--- config.mk ---
export PLATFORM = ihp-sg13g2
export DESIGN_NAME = debounce_toggle_pulse
export DESIGN_NICKNAME = d
export VERILOG_FILES = /design/src/rtl/debounce_toggle_pulse.sv
export SDC_FILE = /design/constraint.sdc
export NUM_CORES = 1
export LEC_CHECK = 0
export BUFFER_PORTS_ARGS = -buffer_cell sg13g2_buf_1
export CAP_MARGIN = 10
export CORE_AREA = 20 20 83 86
export CTS_BUF_LIST = sg13g2_buf_8
export DETAILED_ROUTE_END_ITERATION = 7
export DIE_AREA = 0 0 103 106
export SETUP_SLACK_MARGIN = 0.2
export SYNTH_ARGS = -nofsm -noshare
export SYNTH_HDL_FRONTEND = slang
export SYNTH_SLANG_ARGS = --single-unit
--- constraint.sdc ---
create_clock -name clk -period 1.7 [get_ports clk]
set_clock_uncertainty 0.1 [all_clocks]
set_input_delay 0.34 -clock clk [delete_from_list [all_inputs] [get_ports clk]]
set_output_delay 0.34 -clock clk [all_outputs]
set_load 0.02 [all_outputs]
--- src/rtl/debounce_toggle_pulse.sv ---
`default_nettype none
// ============================================================================
// Module   : debounce_toggle_pulse
// Brief    : Synchronises and debounces a raw pushbutton and emits one t_pulse
//            per accepted press, plus the debounced level.
// Revision : 1.0 - initial release
// ============================================================================
module debounce_toggle_pulse #(
  parameter int SYNC_STAGES   = 2,
  parameter int STABLE_CYCLES = 16
) (
  input  logic clk,
  input  logic rst_n,
  input  logic btn_in,
  output logic t_pulse,
  output logic btn_level,
  output logic busy
);

  localparam int CNT_W = $clog2(STABLE_CYCLES + 1);
  localparam logic [CNT_W-1:0] CNT_ONE  = CNT_W'(1);
  localparam logic [CNT_W-1:0] CNT_LAST = CNT_W'(STABLE_CYCLES - 1);

  typedef enum logic [1:0] {
    S_LOW  = 2'd0,
    S_RISE = 2'd1,
    S_HIGH = 2'd2,
    S_FALL = 2'd3
  } state_t;

  logic [SYNC_STAGES-1:0] sync_q;
  logic                   btn_sync;

  state_t                 state_q, state_d;
  logic [CNT_W-1:0]       cnt_q, cnt_d;
  logic                   pulse_q, pulse_d;
  logic                   level_q, level_d;
  logic                   busy_q, busy_d;

  // Metastability chain; only its last stage feeds the FSM.
  always_ff @(posedge clk or negedge rst_n) begin
    if (!rst_n) begin
      sync_q <= '0;
    end else begin
      sync_q <= {sync_q[SYNC_STAGES-2:0], btn_in};
    end
  end

  assign btn_sync = sync_q[SYNC_STAGES-1];

  always_ff @(posedge clk or negedge rst_n) begin
    if (!rst_n) begin
      state_q <= S_LOW;
      cnt_q   <= '0;
      pulse_q <= 1'b0;
      level_q <= 1'b0;
      busy_q  <= 1'b0;
    end else begin
      state_q <= state_d;
      cnt_q   <= cnt_d;
      pulse_q <= pulse_d;
      level_q <= level_d;
      busy_q  <= busy_d;
    end
  end

  always_comb begin
    state_d = state_q;
    cnt_d   = cnt_q;
    level_d = level_q;
    pulse_d = 1'b0;

    case (state_q)
      S_LOW: begin
        if (btn_sync) begin
          state_d = S_RISE;
          cnt_d   = CNT_ONE;
        end else begin
          cnt_d   = '0;
        end
      end

      S_RISE: begin
        if (!btn_sync) begin
          state_d = S_LOW;
          cnt_d   = '0;
        end else if (cnt_q == CNT_LAST) begin
          state_d = S_HIGH;
          level_d = 1'b1;
          pulse_d = 1'b1;
          cnt_d   = '0;
        end else begin
          cnt_d   = cnt_q + CNT_ONE;
        end
      end

      S_HIGH: begin
        if (!btn_sync) begin
          state_d = S_FALL;
          cnt_d   = CNT_ONE;
        end else begin
          cnt_d   = '0;
        end
      end

      S_FALL: begin
        // Releases settle the level but never strobe t_pulse.
        if (btn_sync) begin
          state_d = S_HIGH;
          cnt_d   = '0;
        end else if (cnt_q == CNT_LAST) begin
          state_d = S_LOW;
          level_d = 1'b0;
          cnt_d   = '0;
        end else begin
          cnt_d   = cnt_q + CNT_ONE;
        end
      end

      default: begin
        state_d = S_LOW;
        cnt_d   = '0;
        level_d = 1'b0;
      end
    endcase

    busy_d = (state_d == S_RISE) || (state_d == S_FALL);
  end

  assign t_pulse   = pulse_q;
  assign btn_level = level_q;
  assign busy      = busy_q;

endmodule
`default_nettype wire

# Word level (Yosys, flattened, before mapping)
# Cells that the tools add are included.
dict set report totals {
  latchBits 0
  memories 0
  mem_bits_ro 0
  elab_cells 42
  in_bits 3
  output_inout_bits 3
  ram_bits 0
  ff_bits 12
}
dict set report classes {
  n_reduce_logical 4
  addsub 1
  order_cmp 0
  div_mod_pow 0
  bitwise 0
  shift 0
  mux 21
  eq_ne 10
  n_mul 0
}
# op count
set ops {}
lappend ops {{case mux 5 bit (4 select lines)} 1}
lappend ops {{2-to-1 mux 5 bit} 3}
lappend ops {{2-to-1 mux 2 bit} 6}
lappend ops {{2-to-1 mux 1 bit} 9}
lappend ops {{inequality test 2 bit, second input constant} 4}
lappend ops {{case mux 2 bit (4 select lines)} 1}
lappend ops {{== test 2 bit, second input constant} 3}
lappend ops {{adder 5 x 1 -> 5 bit, second input constant} 1}
lappend ops {{== test 5 x 4 -> 1 bit, second input constant} 1}
lappend ops {{AND reduction 5 bit} 1}
lappend ops {{== test 2 x 1 -> 1 bit, second input constant} 2}
lappend ops {{logical NOT 2 bit} 1}
lappend ops {{case mux 1 bit (2 select lines)} 1}
lappend ops {{nonzero test 2 bit} 1}
lappend ops {{logical OR 1 bit} 1}

# Depth between registers and ports, before layout
# Gate-level depths: netlist of the first run.
dict set report logic_depth {
  ltp_word 6
  depth_mapped 3
  ltp_nobuf 3
}

# Worst setup path after synthesis of the first run
# OpenSTA, ideal clock, no wires.
dict set report synth_timing {
  path_type {flip-flop to flip-flop}
  start {register cnt_q[0]}
  end {register state_q[1]}
  t_required_ps 1478
  setup_ps 122
  period_less_slack_ps 935
  n_path_buf 0
  t_arrival_ps 713
  slack_ps 765
  path_stages_with_launch 4
  cell_sequence {dfrbpq_1 -> nand4_1 -> nor2_1 -> mux2_1}
}
dict set report synth_between {
  elab_chain_cells 4
  word_cells_on_any_way 6
  classes_between {1 x eq/ne; 5 x mux}
}
# element line
set synth_lines {}
lappend synth_lines {{from (decl)} 35} ;# logic [CNT_W-1:0] cnt_q, cnt_d;
lappend synth_lines {{from (signal assigned)} 60} ;# cnt_q <= cnt_d;
lappend synth_lines {{== test 5 x 4 -> 1 bit *} {87, 111}}
lappend synth_lines {{2-to-1 mux 2 bit (on tied branches)} {111, 87}}
lappend synth_lines {{2-to-1 mux 2 bit (on tied branches)} {108, 84}}
lappend synth_lines {{case mux 2 bit (4 select lines) *} 73} ;# case (state_q)
lappend synth_lines {{to (signal assigned)} 59} ;# state_q <= state_d;
lappend synth_lines {{to (decl)} 34} ;# state_t state_q, state_d;
# Mark *: on every way between the ends. The rest lies on a longest branch, timed or not.
# A chain may end at the register's enable or synchronous reset.

# Worst setup path after layout of the first run
# Ends and elaborated chain as after synthesis.

==> impl_metrics.ini, run 1 <==
[detailed_routing]
drt_iter0_markers = 11
route.metal4.wl_um = 5
vias_per_cell = 5.84
dr.pass1.iters = 3
drt-total-wl_um = 972
wl_metal2_um = 423
via_count = 263
routedWlPerCell_um = 21.6
routed-wl-metal3_um = 543
antenna_left = 0
drc = 0

[logic_synthesis]
synthTopCellsByArea = dfrbpq_1 (69%), nor2_1 (5.6%), xnor2_1 (3.7%), xor2_1 (3.7%), nor4_2 (2.8%)
syn_avg_cell_area_um2 = 22.4
yosys.area.top_type_share_pct = 68.8
synth_compound_area_share_pct = 3.47
yosys_warnings = 1
synthXorXnorAreaFrac_pct = 7.41
yosys_register_bits = 11
seq_area_frac_synth_pct = 68.8
synth_comb_area_leader = simple AND/OR/NAND/NOR gates
synth.distinct_cells = 14
synth_area_leader_cell = dfrbpq_1
muxShareOfSynthArea_pct = 2.31
synth_simple_gate_area_share_pct = 16.7
syn_area_um2 = 784
synth_cells = 35
syn-num-nets = 38

[floorplanning]
coreArea_mm2 = 0.00377
initial_core_util_pct = 20.8
rows = 16
tapCellCount = 0
die-area_mm2 = 0.0109
ios = 6
dieWidth_um = 103
die_h_um = 106

[status]
status = complete, no violations

[worst_setup_path]
critPathKind = flop to flop
cp_max_fo = 5
start_kind = flop
worstPathArrival_ps = 950
cp.required_ps = 1610
endpoint_kind = flop

[clock_tree]
cts_buffers = 3
postCtsSetupRepairBufs = 0
cts.sinks = 11
clockRootBuffer = buf_8
clk-insertion-delay-late_ps = 130
cts.hold.buffers_added = 0
cts_tree = done
cts-resized-gates = 0
clk_pin_slew_ps = 30
cts.path.max_buffers = 2
htree_levels = 1

[sta]
drv_fanout = 0
rsz0062_at_grt = no
tns_ps = 0
finalHoldViolCount = 0
finalMaxSlewViolations = 0
min_period_ps = 1040
setup-violations-final = 0
fmax_mhz = 964
finalCritPeriodShare_pct = 61.0
slew_headroom_pct = 90.2
setup_ws_ps = 662
worst_pin_slew_ps = 246

[cells_and_area]
antennaDiodeCount = 0
drive_gt1_share_pct = 8.89
final_nets = 49
area_growth_pct = 15.3
fill_cells = 266
fin_util_pct = 23.9

[power_and_ir_drop]
power_w = 0.000588
ir_drop_uv = 1710
p_per_area_mw_per_mm2 = 651
p_leak_nw = 182

[placed_design]
port_buffers = 5
hpwl_um = 752
place_congestion = 0.492
pre_cts_slack_ps = 677

[run]
maxCapViolations = 0

[grt]
grt_overflow = 0
grt_pass1_wl_um = 1570
grt_pass1_vias = 260
track_usage_pct = 1.53
antenna_found_initial = 0
grt_max_degree = 8

[min_path]
min_path_type = flop to flop
==> through the flow <==
step                hold slack (ps)  instances  area [µm²]
floorplan                      83.6         35         784
global placement               84.6         41         827
detailed placement             85.6         41         827
CTS                            93.2         45         904
global route                   93.4         45         904
finish                         92.4         45         904
==> state kept, by name, summed over array words and instances (netlist names) <==
signal     count
btn_level      1
cnt_q          5
state_q        2
sync_q         2
t_pulse        1
==> kinds of logic (layout without fill, tap and decap cells) <==
family / Yosys count / in the layout
simple gates: 14 / 14
mux: 1 / 1
buf+inv: 2 / 12
xor+xnor: 4 / 4
flops: 11 / 11
compound gates: 3 / 3
==> metal layers <==
| layer | vias up | global-route usage [%] | share of wire [%] |
|---|---|---|---|
| Metal1 | 146 | - | - |
| Metal2 | 115 | 3.22 | 44 |
| Metal5 | - | 0 | 0 |
| Metal4 | 0 | 0 | 0.51 |
| Metal3 | 2 | 2.93 | 56 |
==> synthesized netlist by cell type <==
cell type	n
dfrbpq_1	11
nor2_1	6
inv_1	2
nand2_1	2
nand2b_1	2
o21ai_1	2
xnor2_1	2
xor2_1	2
a21oi_1	1
mux2_1	1
nand3_1	1
nand3b_1	1
nand4_1	1
nor4_2	1
==> cell type report <==
class                   count  area [µm²]  share of cell area [%]
flip-flops and latches     11         539                    59.6
multi-input cells          22         234                    25.9
clock buffers               3        70.8                    7.83
repair buffers              6        43.5                    4.82
inverters                   2        10.9                    1.20
clock inverters             1        5.44                   0.602
==> path summary, 6_finish.rpt <==
check                      cells after the start          to  slack (ps)      start
max in group asynchronous                      2    cnt_q[4]         870      rst_n
max reg2reg                                    3  state_q[1]         660   cnt_q[0]
max                                            3  state_q[1]         660   cnt_q[0]
min reg2reg                                    0   sync_q[1]          90  sync_q[0]
min in group asynchronous                      1  state_q[0]         420      rst_n
min                                            0   sync_q[1]          90  sync_q[0]
==> power breakdown <==
| part | switching, W | total (W) | internal (W) |
|---|---|---|---|
| logic | 0.0000136 | 0.0000222 | 0.00000861 |
| registers | 0.00000591 | 0.000368 | 0.000363 |
| clock network | 0.0000658 | 0.000198 | 0.000132 |
==> critical path, cell delays in order, from the launching register on <==
cell      delay, ps
dfrbpq_1        220
nand4_1         260
nor2_1          160
mux2_1          190
==> cell usage in the layout (no fill, tap or decap) <==
cell	instances
a21oi_1	1
buf_1	6
buf_8	3
dfrbpq_1	11
inv_1	3
mux2_1	1
nand2_1	2
nand2b_1	2
nand3_1	1
nand3b_1	1
nand4_1	1
nor2_1	6
nor4_2	1
o21ai_1	2
xnor2_1	2
xor2_1	2
Power figures use the tool's default switching activity.
==> inputs of run 2 (changes only) <==
Clock period 1.7 ns to 0.95 ns, I/O delays scaled along.
==> run 2 against run 1 <==
  * First-iteration DRC count down 36%
  * Largest power group unchanged
  * Clock power up 77%
  * Critical path depth up 1
  * Combinational power rose to 2.6 times the previous value
  * Final area up 17%
  * Worst setup slack worse by 620 ps
  * Clock-buffer cell count unchanged
==> impl_metrics.ini, run 2 (synthesized netlist as in run 1, its figures left out) <==
[detailed_routing]
antenna_left = 0
dr.pass1.iters = 2
drt_iter0_markers = 7
drt-total-wl_um = 1120
vias_per_cell = 5.11
via_count = 286
drc = 0
routedWlPerCell_um = 20.0

[sta]
finalHoldViolCount = 0
finalMaxSlewViolations = 0
drv_fanout = 0
setup-violations-final = 0
fmax_mhz = 1100
finalCritPeriodShare_pct = 95.9
rsz0062_at_grt = yes
slew_headroom_pct = 92.9
setup_ws_ps = 38.5
worst_pin_slew_ps = 179
min_period_ps = 911
holdWs_ps = 44.4

[cells_and_area]
largestRegisters = cnt_q x5, state_q x2, sync_q x2
final_common_cell = buf_1
stdcell_count = 56
multi_input_area_um2 = 261
fill_cells = 257
drive_gt1_share_pct = 41.1
largest_register_ffs = 5
fin_util_pct = 28.1
area_growth_pct = 35.4
final_nets = 60
antennaDiodeCount = 0
post-route-cell-area_mm2 = 0.00106
layout_common_cells = buf_1 (11), dfrbpq_2 (6), nor2_2 (5), dfrbpq_1 (5), buf_8 (5)
regMostFlops = cnt_q
ff_latch_area_um2 = 550

[power_and_ir_drop]
ir_drop_uv = 4330
p_int_w = 0.000917
p_per_area_mw_per_mm2 = 1010
clkPwrFrac_pct = 32.7
power_frac_seq_pct = 61.9
sw_frac_of_total_pct = 14.3
p_leak_nw = 175
pwr-share-comb_pct = 5.5
netSwitchingPower_w = 0.000153

[placed_design]
dp_cells = 44
hpwl_um = 725
dpl-instance-area_um2 = 871
pre_cts_slack_ps = 27.7
place_congestion = 0.489
port_buffers = 5

[worst_setup_path]
rrSetupSlack_ps = 40
cp.required_ps = 860
r2r_end = state_q[1]
r2r_cells = 4
reg2reg_from = cnt_q[2]
critPathKind = flop to flop
cp_max_fo = 3
start_kind = flop
worstPathArrival_ps = 820
endpoint_kind = flop

[floorplanning]
die-area_mm2 = 0.0109
dieWidth_um = 103
tapCellCount = 0
ios = 6
rows = 16
die_h_um = 106
initial_core_util_pct = 20.8
coreArea_mm2 = 0.00377

[clock_tree]
cts.path.max_buffers = 2
clk-insertion-delay-late_ps = 120
clk_pin_slew_ps = 30
cts_tree = done
cts_buffers = 3
cts.hold.buffers_added = 0
clockRootBuffer = buf_8
htree_levels = 1
cts.sinks = 11

[grt]
track_usage_pct = 1.60
grt_pass1_wl_um = 1710
antenna_found_initial = 0
grt_max_degree = 7
grt_pass1_vias = 299
grt_overflow = 0

[min_path]
holdPathEnd = sync_q[0]
hp-start = btn_in
whs_path_depth = 1
min_path_type = input pin to flop

[run]
maxCapViolations = 0

[status]
status = complete, no violations
-- run 2: changes by cell type in the layout (fill, tap and decap cells not counted), sizes merged --
cell  delta
buf     +11
-- run 2: power groups by stage --
stage	Combinational, W	Sequential, W	Clock [W]
floorplan	0.0000174	0.000671	0
finish	0.0000586	0.000662	0.000350
global placement	0.0000479	0.000664	0
CTS	0.0000523	0.000661	0.000353
global route	0.0000647	0.000664	0.000374
detailed placement	0.0000489	0.000664	0
-- run 2: timing repair --
action | in CTS | in global routing
setup buffers | 6 | 2
pin swaps | 6 | 3
setup endpoints to repair | 10 | 9
gates resized for setup | 4 | 12
-- run 2: metal layers --
| metal | track usage (%) | wire, µm | vias up |
|---|---|---|---|
| Metal5 | 0 | 0 | - |
| Metal4 | 0 | 2 | 0 |
| Metal3 | 3.23 | 536 | 2 |
| Metal2 | 3.13 | 582 | 114 |
| Metal1 | - | - | 170 |
-- run 2: how the worst max path moves through the flow --
stage,startpoint,slack (ps),end,cells after the start
finish,cnt_q[2],40,state_q[1],4
global route,cnt_q[2],-30,btn_level,4
CTS,cnt_q[0],70,state_q[1],4
detailed placement,cnt_q[3],30,btn_level,4
global placement,cnt_q[3],60,btn_level,4
floorplan,cnt_q[3],50,state_q[1],3
-- run 2: stage by stage --
stage | TNS, ps | power (W)
2_1_floorplan | 0 | 0.000689
3_3_place_gp | 0 | 0.000712
3_5_place_dp | 0 | 0.000713
4_1_cts | 0 | 0.00107
5_1_grt | -56.6 | 0.00110
6_report | 0 | 0.00107
-- run 2: worst max-delay path, stage by stage (launching register included) --
cell and delay, ps:
dfrbpq_2 190, nand4_1 160, buf_2 130, nor2_2 60, mux2_1 160
-- run 2: area by class of cell --
cell class                      instances  share of cell area (%)
Sequential cell                        11                    51.8
Timing Repair Buffer                   17                    15.4
Multi-Input combinational cell         22                    24.6
Inverter                                2                    1.03
Clock inverter                          1                   0.513
Clock buffer                            3                    6.67
==> inputs of run 3 (changes only) <==
Settings changed: ABC_AREA from default to 1.
==> run 3 against run 2 <==
  * Core utilization shrank 0.91 points
  * Die area is the same
  * Critical path depth is the same
  * Total power shrank 5.0%
  * Synthesized cell count grew 17%
  * Sequential share of layout area grew 1.7 points
  * Largest cell class unchanged
  * Via count grew 4.9%
==> impl_metrics.ini, run 3 <==
[detailed_routing]
drc = 0
drt-total-wl_um = 1080
antenna_left = 0
route.metal4.wl_um = 0
routedWlPerCell_um = 18.7
wl_metal2_um = 544
routed-wl-metal3_um = 539
dr.pass1.iters = 2
via_count = 300
drt_iter0_markers = 19
vias_per_cell = 5.17

[floorplanning]
rows = 16
die_h_um = 106
coreArea_mm2 = 0.00377
initial_core_util_pct = 21.4
die-area_mm2 = 0.0109
dieWidth_um = 103
ios = 6
tapCellCount = 0

[run]
maxCapViolations = 0

[min_path]
whs_path_depth = 1
min_path_type = input pin to flop

[sta]
worst_pin_slew_ps = 203
holdWs_ps = 45.8
finalMaxSlewViolations = 0
slew_headroom_pct = 91.9
drv_fanout = 0
finalHoldViolCount = 0
tns_ps = 0
fmax_mhz = 1190
finalCritPeriodShare_pct = 88.4
rsz0062_at_grt = yes
min_period_ps = 840
setup-violations-final = 0
setup_ws_ps = 110

[clock_tree]
clockRootBuffer = buf_8
clk-insertion-delay-late_ps = 120
cts.path.max_buffers = 2
cts_tree = done
cts.sinks = 11
cts_buffers = 3
clk_pin_slew_ps = 30
htree_levels = 1

[logic_synthesis]
synth.distinct_cells = 15
synth_cells = 41
seq_area_frac_synth_pct = 66.7
synth_ff_type = dfrbpq_1
syn_avg_cell_area_um2 = 19.7
syn_area_um2 = 807
synth_common_cells = dfrbpq_1 (11), nand2_1 (8), inv_1 (4), nor2_1 (4), a21oi_1 (3)
syn-num-nets = 44
synth_most_common_cell = dfrbpq_1
yosys.area.top_type_share_pct = 66.7
synthTopCellsByArea = dfrbpq_1 (67%), nand2_1 (7.2%), nor2_1 (3.6%), a21oi_1 (3.4%), inv_1 (2.7%)
yosys_register_bits = 11
synth_area_leader_cell = dfrbpq_1
yosys_warnings = 1

[power_and_ir_drop]
p_leak_nw = 175
p_per_area_mw_per_mm2 = 990
ir_drop_uv = 5770

[grt]
antenna_found_initial = 0
track_usage_pct = 1.67
grt_max_degree = 8
grt_pass1_vias = 311
grt_pass1_wl_um = 1830
grt_overflow = 0

[cells_and_area]
layout_common_cells = buf_1 (11), nand2_1 (7), dfrbpq_2 (6)
final_nets = 62
regMostFlops = cnt_q
drive_gt1_share_pct = 34.5
multi_input_area_um2 = 263
largestRegisters = cnt_q x5, state_q x2, sync_q x2
largest_register_ffs = 5
fill_cells = 265
antennaDiodeCount = 0
stdcell_count = 58
post-route-cell-area_mm2 = 0.00103
final_common_cell = buf_1
area_growth_pct = 27.2
ff_latch_area_um2 = 550

[worst_setup_path]
critPathKind = flop to flop
cp.required_ps = 850
cp_max_fo = 6
endpoint_kind = flop
start_kind = flop
worstPathArrival_ps = 740
r2r_cells = 4

[placed_design]
dp_cells = 47
pre_cts_slack_ps = 97.0
place_congestion = 0.484
hpwl_um = 793
port_buffers = 5
dpl-instance-area_um2 = 878

[status]
status = complete, no violations
==> run 3: cell types whose count changed after synthesis, moves of 2 or more <==
cell      before  now
a21oi_1        1    3
inv_1          2    4
nand2_1        2    8
nand2b_1       2    0
nor2_1         6    4
o21ai_1        2    0
==> run 3: path summary, 6_finish.rpt <==
check                      startpoint        end  slack, ps
max                          cnt_q[0]    t_pulse        110
min reg2reg                 sync_q[0]  sync_q[1]         90
min in group asynchronous       rst_n   cnt_q[2]        300
max reg2reg                  cnt_q[0]    t_pulse        110
min                            btn_in  sync_q[0]         50
max in group asynchronous       rst_n    t_pulse        340
==> run 3: layer usage <==
metal   up-vias  part of all wire (%)  GRT usage [%]
Metal5        -                     0              0
Metal4        0                     0              0
Metal3        0                    50           3.09
Metal2      123                    50           3.63
Metal1      177                     -              -
==> run 3: kinds of logic after synthesis <==
group | Yosys count | synth area share [%]
compound gates | 3 | 3.37
xor+xnor | 2 | 3.60
flops | 11 | 66.7
simple gates | 21 | 23.6
buf+inv | 4 | 2.70
==> run 3: layout make-up <==
| type | count | area share, % |
|---|---|---|
| clock inverters | 1 | 0.530 |
| clock buffers | 3 | 6.89 |
| repair buffers | 13 | 11.0 |
| multi-input cells | 26 | 25.6 |
| flip-flops and latches | 11 | 53.5 |
| inverters | 4 | 2.47 |
==> run 3: power by group <==
| group | switching [W] | total, W | internal [W] |
|---|---|---|---|
| Sequential | 0.00000491 | 0.000644 | 0.000639 |
| Clock | 0.000104 | 0.000339 | 0.000235 |
| Combinational | 0.0000191 | 0.0000337 | 0.0000145 |
==> run 3: stage by stage <==
stage	utilization (%)	power [W]
3_3_place_gp	23.3	0.000674
6_report	27.2	0.00102
2_1_floorplan	-	0.000659
4_1_cts	26.7	0.00102
3_5_place_dp	23.3	0.000675
5_1_grt	27.2	0.00105
==> run 3: worst max-delay path, cell delays in order, from the launching register on <==
cell and delay, ps:
dfrbpq_2 190, nand2_2 60, nor3_2 160, nand3_1 140, nor2_1 70
==> run 3: timing repair <==
| action | 4_1_cts | 5_1_grt |
|---|---|---|
| setup endpoints to repair | 6 | 9 |
| hold buffers | 0 | 0 |
| resized for setup | 4 | 5 |
| pin swaps | 2 | 3 |
| setup buffers | 6 | 1 |
